==> config.mk <==
export PLATFORM = asap7
export DESIGN_NAME = dmem_copy_engine_flat
export DESIGN_NICKNAME = d
export VERILOG_FILES = /design/src/rtl/dmem_copy_pkg.sv /design/src/rtl/dmem_copy_engine_if.sv /design/src/rtl/dmem_copy_csum.sv /design/src/rtl/dmem_copy_engine.sv /design/src/flat_wrapper.sv
export SDC_FILE = /design/constraint.sdc
export NUM_CORES = 1
export LEC_CHECK = 0
export BUFFER_PORTS_ARGS = -buffer_cell BUFx2_ASAP7_75t_R
export CAP_MARGIN = 40
export CORE_MARGIN = 2
export CORE_UTILIZATION = 25
export CORNER = BC
export CTS_BUF_LIST = BUFx16f_ASAP7_75t_R
export DETAILED_ROUTE_END_ITERATION = 6
export SLEW_MARGIN = 5
export SYNTH_ARGS = -nofsm -noshare
export SYNTH_HDL_FRONTEND = slang
export SYNTH_HIERARCHICAL = 1
export SYNTH_MINIMUM_KEEP_SIZE = 0
export SYNTH_SLANG_ARGS = --single-unit
==> constraint.sdc <==
# times in ps, capacitances in fF
create_clock -name Clk -period 640 [get_ports Clk]
set_input_delay 32 -clock Clk [delete_from_list [all_inputs] [get_ports Clk]]
set_output_delay 32 -clock Clk [all_outputs]
set_load 3 [all_outputs]
==> src/rtl/dmem_copy_pkg.sv <==
// Shared types and default widths for the data-memory word-copy engine.
package dmem_copy_pkg;

  localparam int ADDRESS_WIDTH = 16;
  localparam int DATA_WIDTH    = 32;
  localparam int LEN_WIDTH     = 16;

  typedef enum logic [1:0] {
    IDLE,
    READ,
    WRITE,
    DONE
  } state_e;

endpackage

==> src/rtl/dmem_copy_engine_if.sv <==
// Data-memory port as seen by the copy engine (master) and the memory (slave).
interface dmem_copy_engine_if
  import dmem_copy_pkg::*;
#(
  parameter int ADDRESS_WIDTH = dmem_copy_pkg::ADDRESS_WIDTH,
  parameter int DATA_WIDTH    = dmem_copy_pkg::DATA_WIDTH
);

  logic [ADDRESS_WIDTH-1:0] Address;
  logic [DATA_WIDTH-1:0]    WriteData;
  logic                     MemWrite;
  logic [DATA_WIDTH-1:0]    MemData;

  modport master (
    output Address,
    output WriteData,
    output MemWrite,
    input  MemData
  );

  modport slave (
    input  Address,
    input  WriteData,
    input  MemWrite,
    output MemData
  );

endinterface

==> src/rtl/dmem_copy_csum.sv <==
// Running modular sum of the words written during one copy; cleared when a copy starts.
module dmem_copy_csum
  import dmem_copy_pkg::*;
#(
  parameter int DATA_WIDTH = dmem_copy_pkg::DATA_WIDTH
) (
  input  logic                  clk,
  input  logic                  reset,
  input  logic                  clear,
  input  logic                  en,
  input  logic [DATA_WIDTH-1:0] data,
  output logic [DATA_WIDTH-1:0] sum
);

  logic [DATA_WIDTH-1:0] sum_q, sum_d;

  always_comb begin
    sum_d = sum_q;
    if (clear) begin
      sum_d = '0;
    end else if (en) begin
      sum_d = sum_q + data;
    end
  end

  always_ff @(posedge clk) begin
    if (reset) begin
      sum_q <= '0;
    end else begin
      sum_q <= sum_d;
    end
  end

  assign sum = sum_q;

endmodule

==> src/rtl/dmem_copy_engine.sv <==
// Copies Length words from SrcAddr to DstAddr, one READ and one WRITE cycle per word.
// Optional Checksum output is built when DMEM_COPY_CHECKSUM_EN is defined.
module dmem_copy_engine
  import dmem_copy_pkg::*;
#(
  parameter int ADDRESS_WIDTH = dmem_copy_pkg::ADDRESS_WIDTH,
  parameter int DATA_WIDTH    = dmem_copy_pkg::DATA_WIDTH,
  parameter int LEN_WIDTH     = dmem_copy_pkg::LEN_WIDTH
) (
  input  logic                     Clk,
  input  logic                     Reset,
  input  logic                     Start,
  input  logic [ADDRESS_WIDTH-1:0] SrcAddr,
  input  logic [ADDRESS_WIDTH-1:0] DstAddr,
  input  logic [LEN_WIDTH-1:0]     Length,
  output logic                     Busy,
  output logic                     Done,
`ifdef DMEM_COPY_CHECKSUM_EN
  output logic [DATA_WIDTH-1:0]    Checksum,
`endif
  dmem_copy_engine_if.master       mem
);

  state_e                   state_q, state_d;
  logic [ADDRESS_WIDTH-1:0] src_q, src_d;
  logic [ADDRESS_WIDTH-1:0] dst_q, dst_d;
  logic [LEN_WIDTH-1:0]     rem_q, rem_d;
  logic [DATA_WIDTH-1:0]    data_q, data_d;

  // NOTE: every variable gets a default before the case, so no path leaves one unassigned (no latch).
  always_comb begin
    state_d = state_q;
    src_d   = src_q;
    dst_d   = dst_q;
    rem_d   = rem_q;
    data_d  = data_q;
    unique case (state_q)
      IDLE: begin
        if (Start) begin
          src_d   = SrcAddr;
          dst_d   = DstAddr;
          rem_d   = Length;
          state_d = (Length == '0) ? DONE : READ;
        end
      end
      READ: begin
        data_d  = mem.MemData;
        state_d = WRITE;
      end
      WRITE: begin
        src_d   = src_q + ADDRESS_WIDTH'(1);
        dst_d   = dst_q + ADDRESS_WIDTH'(1);
        rem_d   = rem_q - LEN_WIDTH'(1);
        state_d = (rem_q == LEN_WIDTH'(1)) ? DONE : READ;
      end
      DONE: begin
        state_d = IDLE;
      end
      default: begin
        state_d = IDLE;
      end
    endcase
  end

  // Moore outputs: decoded only from registered state and registers.
  always_comb begin
    Busy          = (state_q != IDLE);
    Done          = (state_q == DONE);
    mem.MemWrite  = (state_q == WRITE);
    mem.WriteData = data_q;
    mem.Address   = '0;
    if (state_q == READ) begin
      mem.Address = src_q;
    end else if (state_q == WRITE) begin
      mem.Address = dst_q;
    end
  end

  // NOTE: sequential state uses non-blocking assignments so all flops update together at the edge.
  // NOTE: the data register is reset as well, so WriteData is a known 0 straight out of reset.
  always_ff @(posedge Clk) begin
    if (Reset) begin
      state_q <= IDLE;
      src_q   <= '0;
      dst_q   <= '0;
      rem_q   <= '0;
      data_q  <= '0;
    end else begin
      state_q <= state_d;
      src_q   <= src_d;
      dst_q   <= dst_d;
      rem_q   <= rem_d;
      data_q  <= data_d;
    end
  end

`ifdef DMEM_COPY_CHECKSUM_EN
  logic csum_clear;
  logic csum_en;

  assign csum_clear = (state_q == IDLE) && Start;
  assign csum_en    = (state_q == WRITE);

  dmem_copy_csum #(
    .DATA_WIDTH (DATA_WIDTH)
  ) u_csum (
    .clk   (Clk),
    .reset (Reset),
    .clear (csum_clear),
    .en    (csum_en),
    .data  (data_q),
    .sum   (Checksum)
  );
`endif

endmodule
==> src/flat_wrapper.sv <==
// flat-port wrapper written by rule: the top's interface ports become plain ports
module dmem_copy_engine_flat import dmem_copy_pkg::*;
#(
  parameter int ADDRESS_WIDTH = dmem_copy_pkg::ADDRESS_WIDTH,
  parameter int DATA_WIDTH    = dmem_copy_pkg::DATA_WIDTH,
  parameter int LEN_WIDTH     = dmem_copy_pkg::LEN_WIDTH
)
  (Clk, Reset, Start, SrcAddr, DstAddr, Length, Busy, Done, mem_Address, mem_WriteData, mem_MemWrite, mem_MemData);
  dmem_copy_engine_if #(.ADDRESS_WIDTH(ADDRESS_WIDTH), .DATA_WIDTH(DATA_WIDTH)) mem_i ();
  input  logic Clk;
  input  logic Reset;
  input  logic Start;
  input  logic [ADDRESS_WIDTH-1:0] SrcAddr;
  input  logic [ADDRESS_WIDTH-1:0] DstAddr;
  input  logic [LEN_WIDTH-1:0] Length;
  output logic Busy;
  output logic Done;
  output wire logic [$bits(mem_i.Address)-1:0] mem_Address;
  output wire logic [$bits(mem_i.WriteData)-1:0] mem_WriteData;
  output wire logic [$bits(mem_i.MemWrite)-1:0] mem_MemWrite;
  input wire logic [$bits(mem_i.MemData)-1:0] mem_MemData;
  assign mem_Address = mem_i.Address;
  assign mem_WriteData = mem_i.WriteData;
  assign mem_MemWrite = mem_i.MemWrite;
  assign mem_i.MemData = mem_MemData;
  dmem_copy_engine #(.ADDRESS_WIDTH(ADDRESS_WIDTH), .DATA_WIDTH(DATA_WIDTH), .LEN_WIDTH(LEN_WIDTH)) u_core (.Clk(Clk), .Reset(Reset), .Start(Start), .SrcAddr(SrcAddr), .DstAddr(DstAddr), .Length(Length), .Busy(Busy), .Done(Done), .mem(mem_i));
endmodule
==> qor.csv, run 1 <==
stage;metric;value;unit
critical_path;CP cell instances;INVx1 -> BUFx3 -> NAND2x1 -> INVx1 -> AO22x1 -> BUFx2;
clock_network;hold_buf cts;0;
die;num ports;134;
drt;via count;5582;
critical_path;crit path DAT;317;ps
clock_network;CTS tree;built;
timing;clk_skew;4.57;ps
global_route;largest net degree at the start of global routing;63;
timing;unrepaired setup endpoints after global routing;no;
timing;clock period minus worst slack;349;ps
logic_synthesis;Post-synth ARST share;0;%
logic_synthesis;Syn Nets;616;
timing;Final Hold Fails;0;
finish;share of cells above drive strength 1;39.5;%
power;Leak;47.8;nW
timing;Final WS setup;291;ps
global_route;GR Util All Layers;5.60;%
flow_run;Max Cap Viol;0;
clock_network;post-CTS setup buffer count;0;
finish;FF/Latch Area;23.9;um^2
global_route;total grt overflow;0;
clock_network;Num CTS Buffers;9;
global_route;M2 Track Usage GR;13.6;%
drt;Iter 0 DRT Violations;189;
logic_synthesis;Synth Register Bits;82;
place;PortBufs;133;
clock_network;CTS resizes;0;
min_path;min-delay src;DstAddr[10];
critical_path;slowest CP cell;DFFHQNx1;
power;logic gate share of total power;19.1;%
timing;Worst-Margin Slew;157;ps
finish;Diodes inserted;0;
drt;TritonRoute pass-1 iters;4;
global_route;Top Usage Layer GRT;M2;
place;routability cong.;0.550;
logic_synthesis;synth cell count leaders;82 x DFFHQNx1, 65 x AO21x1, 64 x INVx1, 54 x OA211x2, 46 x BUFx2;
logic_synthesis;top-count cell post-synth;DFFHQNx1;
power;Final Total Pwr;620;uW
die;core area;259;um^2
power;IR drop worst, VDD;2.97;mV
logic_synthesis;Yosys top cell area share;35.9;%
die;num rows;59;
finish;Area Growth Syn to Fin;22.8;%
critical_path;CP Launch Type;flop;
critical_path;Worst setup EP type;output pin;
logic_synthesis;register area share after synthesis;35.9;%
power;Switching Power;171;uW
logic_synthesis;total number of yosys warnings;33;
timing;f_max;2870;MHz
die;chip width;20.3;um
critical_path;crit-path most repeated cell;INVx1;
drt;routed vias/inst;7.35;
outcome;outcome;complete, no violations;
finish;Multi-input gate area;36.4;um^2
clock_network;Root Driver;BUFx16f;
clock_network;Reg clk slew, reported paths;11;ps
drt;drt drc;0;
critical_path;crit-path max FO;41;
power;Reg power frac;37.6;%
critical_path;Worst path max stage delay;77;ps
place;DP Wirelength;1440;um
critical_path;R2R Path Start;u_core/state_q[0]$_SDFFE_PP0P_;
power;PD cells;7580;mW/mm^2
finish;final net count;719;
die;initial core utilization;25.7;%
logic_synthesis;Mapped Area;66.6;um^2
logic_synthesis;Avg Inst Size Synth;0.125;um^2
drt;Routed Antenna Nets;0;
die;die span in y;20.3;um
timing;setup TNS;0;ps
logic_synthesis;synth top area cells;DFFHQNx1 36%, OA211x2 9.5%, AO21x1 8.5%;
global_route;M3 usage;9.64;%
drt;Routed WL;2000;um
logic_synthesis;Syn Inst Count;533;
logic_synthesis;post-synthesis cell type count;32;
global_route;first-pass GRT wire length;2910;um
critical_path;Critical Path Start;u_core/state_q[0]$_SDFFE_PP0P_;
clock_network;worst skew pair latency;40;ps
drt;Routed WL per cell;2.63;um
min_path;Hold/Removal Path Class;input pin to flop;
critical_path;Reg2Reg Setup Slack;329;ps
timing;count of pins over their slew limit;0;
timing;worst rel slew slack;51.0;%
critical_path;Worst Path Required;608;ps
global_route;grt M4 use;2.46;%
logic_synthesis;most used flip-flop cell after synthesis;DFFHQNx1;
timing;final setup vio count;0;
die;Die Footprint;413;um^2
global_route;vias in the first global route;4887;
place;Placement Setup Slack;334;ps
clock_network;H-tree depth;3;
clock_network;clock sinks;82;
power;Pint;449;uW
power;Clock power frac;43.3;%
critical_path;WS Path Type;flop to output pin;
timing;period utilisation layout;54.5;%
finish;Fillers;1213;
clock_network;Longest Clk Path Bufs;2;
power;Sw Ratio;27.6;%
logic_synthesis;area leader, netlist;DFFHQNx1;
[worst paths after layout]
path                                                end  cells after the start
hold reg to reg           u_core/rem_q[13]$_SDFFE_PP0P_                      1
setup / recovery                        mem_Address[14]                      6
setup reg to reg  u_core/mem.WriteData[24]$_SDFFE_PP0P_                      5
hold / removal            u_core/dst_q[10]$_SDFFE_PP0P_                      2
[logic make-up (layout without fill, tap and decap cells)]
logic type      after synthesis  after routing  synth area share [%]
compound gates              216            216                  36.7
xor+xnor                      4              4                 0.963
buf+inv                     112            220                  9.63
flops                        82             82                  35.9
simple gates                119            119                  16.9
[per-stage QoR]
stage	hold WS, ps	area, um^2	utilization, %	std cells
floorplan	39.5	66.6	-	533
global placement	44.4	76.7	29.6	741
detailed placement	44.0	77.2	29.8	743
CTS	10.5	81.8	31.6	759
global route	11.6	81.8	31.6	759
finish	13.3	81.8	31.6	759
[cell usage in the layout, fill, tap and decap left out, types with 7 or more instances in the layout]
cell type    n
OA211x2     54
AND3x1      21
AO32x1      13
OR2x2        8
DFFHQNx1    82
NOR2x1      10
OR3x1       18
NAND2x1     22
OAI21x1     17
OA21x2      24
AOI211x1     7
BUFx16f     13
INVx1       64
BUFx2      133
AND4x1       7
AO21x1      65
OAI22x1     17
OR4x1       15
[area by class of cell]
type	instances	share of cell area, %
Inverter	64	3.42
Sequential cell	82	29.2
Tap cell	118	4.21
Multi-Input combinational cell	339	44.5
Clock buffer	12	4.71
Clock inverter	4	0.945
Timing Repair Buffer	140	13.0
[metal layers]
metal	vias to the layer above	part of all wire, %	wire length [um]
M5	0	4.7	93
M3	340	42	846
M4	65	10	202
M1	2157	-	-
M7	-	0	0
M6	0	0	0
M2	3020	43	856
[power by group through the flow]
stage	combinational (mW)	sequential, mW	clock (mW)
after floorplan	0.0923	0.234	0
after global placement	0.118	0.238	0
after detailed placement	0.119	0.238	0
after CTS	0.119	0.233	0.271
after global routing	0.124	0.234	0.277
final	0.118	0.233	0.269
[sequential cells by signal (all words and copies together) (netlist names)]
name	flops
u_core/dst_q	16
u_core/mem.WriteData	32
u_core/rem_q	16
u_core/src_q	16
u_core/state_q	2
[worst max-delay path: cells and delay by family, from the launching register on]
kind            cells  cell delay [ps]
flops               1               77
buf+inv             4               91
simple gates        1               73
compound gates      1               24
Power figures use the tool's default switching activity.
==> inputs of run 2 (changes only) <==
clock period = 295 ps   (was 640 ps; I/O delays follow)
==> run 2 against run 1 <==
Against the previous run:
- core utilization increased by 1.4 points
- first-iteration DRC count decreased by 37%
- clock-buffer cell count unchanged
- sequential power increased by 120%
- design area increased by 4.4%
- worst hold slack got worse by 11 ps
- register-to-register slack got worse by 270 ps
- worst setup slack got worse by 260 ps
- clock skew decreased by 1.1 ps
- final cell count increased by 6.7%
- global-route usage increased by 0.13 points
==> qor.csv, run 2 (synthesis results as in run 1) <==
stage;metric;value;unit;change
drt;Max Used Layer;M5;;unchanged
finish;max reg flops;32;;unchanged
drt;DRT M2 WL;859;um;was 856 um
clock_network;post-CTS setup buffer count;0;;unchanged
clock_network;CTS tree;built;;unchanged
clock_network;Longest Clk Path Bufs;2;;unchanged
drt;Routed WL per cell;2.53;um;was 2.63 um
die;die span in y;20.3;um;unchanged
timing;final setup vio count;0;;unchanged
place;DP Wirelength;1470;um;was 1440 um
critical_path;CP Launch Type;flop;;unchanged
finish;commonest non-fill, non-tap cells in the layout;178 x BUFx2, 82 x DFFHQNx1, 65 x AO21x1, 64 x INVx1, 54 x OA211x2;;was 133 x BUFx2, 82 x DFFHQNx1, 65 x AO21x1, 64 x INVx1, 54 x OA211x2
timing;count of pins over their slew limit;0;;unchanged
timing;Final WS setup;34.8;ps;was 291 ps
finish;Non-Filler Instances;810;;was 759
drt;WL M3;886;um;was 846 um
clock_network;Reg clk slew, reported paths;10;ps;was 11 ps
flow_run;Max Cap Viol;0;;unchanged
finish;most common cell after layout, fill and taps aside;BUFx2;;unchanged
global_route;total grt overflow;0;;unchanged
clock_network;clock sinks;82;;unchanged
finish;Area Growth Syn to Fin;28.1;%;was 22.8%
clock_network;hold_buf cts;45;;was 0
critical_path;Worst Path Required;280;ps;was 608 ps
die;num ports;134;;unchanged
drt;WL M4;223;um;was 202 um
clock_network;Num CTS Buffers;9;;unchanged
global_route;largest net degree at the start of global routing;59;;was 63
critical_path;worst path bufs/invs;4;;unchanged
critical_path;CP delay by family, top;buffers and inverters;;unchanged
critical_path;crit path DAT;245;ps;was 317 ps
power;PD cells;15800;mW/mm^2;was 7580 mW/mm^2
finish;final net count;770;;was 719
global_route;vias in the first global route;5224;;was 4887
finish;final core occ;33.0;%;was 31.6%
drt;TritonRoute pass-1 iters;4;;unchanged
drt;Iter 0 DRT Violations;120;;was 189
power;Leak;50.4;nW;was 47.8 nW
finish;Fillers;1221;;was 1213
finish;Diodes inserted;0;;unchanged
critical_path;crit-path most repeated cell;INVx1;;unchanged
timing;Final Hold Fails;0;;unchanged
global_route;GR Util All Layers;5.73;%;was 5.60%
place;Inst Count DP;749;;was 743
drt;Routed Antenna Nets;0;;unchanged
timing;clock period minus worst slack;260;ps;
timing;worst rel slew slack;64.5;%;was 51.0%
finish;share of cells above drive strength 1;43.9;%;was 39.5%
critical_path;Worst path max stage delay;58;ps;was 77 ps
drt;routed vias/inst;7.15;;was 7.35
clock_network;Root Driver;BUFx16f;;unchanged
critical_path;WS Path Type;flop to output pin;;unchanged
die;initial core utilization;25.7;%;unchanged
clock_network;CTS resizes;0;;unchanged
die;chip width;20.3;um;unchanged
place;routability cong.;0.552;;was 0.550
power;IR drop worst, VDD;8.46;mV;was 2.97 mV
timing;clk_skew;3.51;ps;was 4.57 ps
die;num rows;59;;unchanged
drt;via count;5788;;was 5582
drt;drt drc;0;;unchanged
global_route;first-pass GRT wire length;3030;um;was 2910 um
place;PortBufs;133;;unchanged
die;Die Footprint;413;um^2;unchanged
timing;setup TNS;0;ps;unchanged
timing;Worst-Margin Slew;114;ps;was 157 ps
place;Placement Setup Slack;56.4;ps;was 334 ps
critical_path;crit-path max FO;46;;was 41
drt;Routed WL;2050;um;was 2000 um
critical_path;slowest CP cell;DFFHQNx1;;unchanged
critical_path;Worst setup EP type;output pin;;unchanged
die;core area;259;um^2;unchanged
clock_network;H-tree depth;3;;unchanged
critical_path;CP cell instances;INVx1 -> NAND2x1 -> BUFx6f -> INVx1 -> AO22x1 -> BUFx2;;was INVx1 -> BUFx3 -> NAND2x1 -> INVx1 -> AO22x1 -> BUFx2
timing;f_max;3840;MHz;
timing;period utilisation layout;88.2;%;
outcome;outcome;complete, no violations;;unchanged
clock_network;worst skew pair latency;40;ps;about the same
min_path;Hold/Removal Path Class;input pin to flop;;unchanged
timing;unrepaired setup endpoints after global routing;no;;unchanged
==> run 2: final cells by class <==
type	instances	area, um^2	share of cell area, %
Clock inverter	4	0.496	0.581
Timing Repair Buffer	191	14.5	17.0
Tap cell	118	3.44	4.03
Sequential cell	82	23.9	28.0
Multi-Input combinational cell	339	36.4	42.6
Inverter	64	2.80	3.28
Clock buffer	12	3.85	4.51
==> run 2: per-layer routing <==
layer | GRT usage, % | up-vias
M1 | - | 2259
M2 | 13.6 | 3115
M3 | 10.3 | 350
M4 | 2.73 | 64
M5 | 1.53 | 0
M6 | 0 | 0
M7 | 0 | -
==> run 2: path summary, 6_finish.rpt <==
kind | startpoint | depth (start not counted) | slack [ps] | end
setup / recovery | u_core/state_q[0]$_SDFFE_PP0P_ | 6 | 35 | mem_Address[14]
hold / removal | Length[0] | 3 | 3 | u_core/rem_q[0]$_SDFFE_PP0P_
setup reg to reg | u_core/dst_q[3]$_SDFFE_PP0P_ | 5 | 58 | u_core/dst_q[14]$_SDFFE_PP0P_
hold reg to reg | u_core/rem_q[13]$_SDFFE_PP0P_ | 1 | 45 | u_core/rem_q[13]$_SDFFE_PP0P_
==> run 2: through the flow <==
stage	total power [mW]	area, um^2	hold slack [ps]
after floorplan	0.708	66.6	22.2
after global placement	0.773	77.4	36.1
after detailed placement	0.775	77.8	36.6
after CTS	1.36	85.4	0.293
after global routing	1.38	85.4	1.33
final	1.35	85.4	2.59
==> run 2: power by group <==
group,leakage (nW),internal [mW],switching [mW],total (mW)
Sequential,13.3,0.468,0.0368,0.505
Clock,4.11,0.374,0.198,0.572
Combinational,33.0,0.139,0.134,0.273
Total,50.4,0.981,0.369,1.35
==> run 2: worst min-delay path, stage by stage <==
cell and delay [ps]:
BUFx2 12, AND3x1 10, OA21x2 15
==> inputs of run 3 (changes only) <==
CTS_BUF_LIST = not set   (was BUFx16f_ASAP7_75t_R)
REMOVE_ABC_BUFFERS = 1   (was not set)
TNS_END_PERCENT = 50   (was not set)
==> run 3 against run 2 <==
Against the previous run:
- worst hold slack worse by 1.6 ps
- largest cell class unchanged
- critical path depth is 1 lower
- total power is 16% lower
- clock power is 41% lower
==> qor.csv, run 3 (synthesis results as in run 1) <==
stage;metric;value;unit;change
outcome;outcome;complete, no violations;;unchanged
flow_run;Max Cap Viol;0;;unchanged
drt;Routed WL per cell;2.34;um;was 2.53 um
critical_path;CP delay by family, top;buffers and inverters;;unchanged
drt;Routed WL;2080;um;was 2050 um
clock_network;CTS tree;built;;unchanged
drt;TritonRoute pass-1 iters;4;;unchanged
min_path;min-delay src;DstAddr[4];;was Length[0]
clock_network;Longest Clk Path Bufs;2;;unchanged
finish;commonest non-fill, non-tap cells in the layout;261 x BUFx2, 81 x DFFHQNx1, 65 x AO21x1, 64 x INVx1, 54 x OA211x2;;was 178 x BUFx2, 82 x DFFHQNx1, 65 x AO21x1, 64 x INVx1, 54 x OA211x2
critical_path;slowest CP cell;DFFHQNx2;;was DFFHQNx1
timing;clk_skew;4.08;ps;was 3.51 ps
timing;unrepaired setup endpoints after global routing;no;;unchanged
die;num ports;134;;unchanged
timing;clock period minus worst slack;277;ps;was 260 ps
global_route;first-pass GRT wire length;3080;um;was 3030 um
finish;final net count;852;;was 770
clock_network;post-CTS setup buffer count;0;;unchanged
timing;final setup vio count;0;;unchanged
critical_path;WS Path Type;flop to output pin;;unchanged
die;chip width;20.3;um;unchanged
drt;Routed Antenna Nets;0;;unchanged
critical_path;crit path DAT;262;ps;was 245 ps
finish;max reg flops;32;;unchanged
finish;Area Growth Syn to Fin;34.2;%;was 28.1%
die;core area;259;um^2;unchanged
die;initial core utilization;25.7;%;unchanged
die;num rows;59;;unchanged
clock_network;worst skew pair latency;50;ps;was 40 ps
critical_path;CP cell instances;INVx1 -> NAND2x2 -> BUFx3 -> OAI22x1 -> BUFx2;;was INVx1 -> NAND2x1 -> BUFx6f -> INVx1 -> AO22x1 -> BUFx2
critical_path;CP Launch Type;flop;;unchanged
clock_network;Reg clk slew, reported paths;22;ps;was 10 ps
place;Inst Count DP;748;;was 749
min_path;Hold/Removal Path Class;input pin to flop;;unchanged
place;DP Wirelength;1460;um;was 1470 um
timing;f_max;3610;MHz;was 3840 MHz
finish;Diodes inserted;0;;unchanged
finish;Non-Filler Instances;892;;was 810
global_route;largest net degree at the start of global routing;59;;unchanged
critical_path;Worst Path Required;280;ps;about the same
clock_network;H-tree depth;3;;unchanged
global_route;total grt overflow;0;;unchanged
place;routability cong.;0.520;;was 0.552
finish;share of cells above drive strength 1;50.1;%;was 43.9%
place;PortBufs;133;;unchanged
clock_network;Num CTS Buffers;9;;unchanged
timing;period utilisation layout;93.8;%;was 88.2%
drt;via count;6204;;was 5788
global_route;vias in the first global route;5519;;was 5224
critical_path;Worst path max stage delay;67;ps;was 58 ps
timing;Worst-Margin Slew;146;ps;was 114 ps
finish;final core occ;34.5;%;was 33.0%
die;Die Footprint;413;um^2;unchanged
drt;Iter 0 DRT Violations;153;;was 120
timing;count of pins over their slew limit;0;;unchanged
critical_path;worst path bufs/invs;3;;was 4
clock_network;Root Driver;BUFx4;;was BUFx16f
die;die span in y;20.3;um;unchanged
critical_path;R2R Path Start;u_core/dst_q[3]$_SDFFE_PP0P_;;unchanged
timing;Final Hold Fails;0;;unchanged
power;PD cells;12700;mW/mm^2;was 15800 mW/mm^2
finish;most common cell after layout, fill and taps aside;BUFx2;;unchanged
timing;worst rel slew slack;54.5;%;was 64.5%
power;Leak;51.7;nW;was 50.4 nW
global_route;GR Util All Layers;5.85;%;was 5.73%
critical_path;Critical Path Start;u_core/state_q[0]$_SDFFE_PP0P_;;unchanged
drt;routed vias/inst;6.96;;was 7.15
clock_network;clock sinks;82;;unchanged
drt;drt drc;0;;unchanged
critical_path;crit-path max FO;26;;was 46
critical_path;Worst setup EP type;output pin;;unchanged
power;IR drop worst, VDD;5.97;mV;was 8.46 mV
-- run 3: changes by cell type in the layout (fill, tap and decap cells not counted), sizes merged --
cell	change
BUF	+81
INV	+1
-- run 3: area by class of cell --
cell class                      count  area, um^2
Tap cell                          118        3.44
Clock inverter                      5       0.802
Sequential cell                    82        23.9
Clock buffer                       11        1.59
Timing Repair Buffer              273        20.4
Inverter                           64        2.80
Fill cell                        1249         170
Multi-Input combinational cell    339        36.4
-- run 3: through the flow --
stage | instance area [um^2] | power (mW) | TNS [ps] | setup WS, ps | hold WS [ps]
global route | 89.4 | 1.17 | 0 | 7.69 | 0.0206
global placement | 77.3 | 0.773 | 0 | 45.2 | 37.2
finish | 89.4 | 1.14 | 0 | 18.3 | 0.952
CTS | 89.3 | 1.14 | 0 | 9.92 | 0.142
detailed placement | 77.6 | 0.774 | 0 | 41.5 | 37.4
floorplan | 63.0 | 0.697 | -16665 | -350 | 10.0
-- run 3: what timing repair did --
| item | 4_1_cts | 5_1_grt |
|---|---|---|
| resized for setup | 2 | 0 |
| endpoints found under the setup margin | 6 | 0 |
| hold endpoints to repair | 77 | 1 |
| hold buffers | 127 | 1 |
-- run 3: path summary, 6_finish.rpt --
| kind | end | slack [ps] | cells after the start |
|---|---|---|---|
| max | mem_Address[1] | 18 | 5 |
| min | u_core/dst_q[4]$_SDFFE_PP0P_ | 1 | 4 |
| max reg2reg | u_core/dst_q[14]$_SDFFE_PP0P_ | 52 | 5 |
| min reg2reg | u_core/rem_q[13]$_SDFFE_PP0P_ | 46 | 1 |
-- run 3: worst register-to-register path, stage by stage (launching register included) --
cell and delay [ps]:
DFFHQNx1 53, OR5x1 59, OR4x1 47, OR4x1 34
AO221x1 22, OA211x2 27
-- run 3: per-layer routing --
layer / part of all wire (%) / routed length (um) / global-route usage [%]
M2: 43 / 898 / 14.7
M3: 43 / 889 / 10.2
M4: 11 / 232 / 2.63
M5: 3.0 / 63 / 1.26
M6: 0 / 0 / 0
M7: 0 / 0 / 0
-- run 3: power by group --
| part | internal, mW | switching (mW) | total, mW |
|---|---|---|---|
| combinational | 0.157 | 0.139 | 0.296 |
| sequential | 0.463 | 0.0377 | 0.500 |
| clock | 0.158 | 0.182 | 0.339 |
| total | 0.777 | 0.359 | 1.14 |
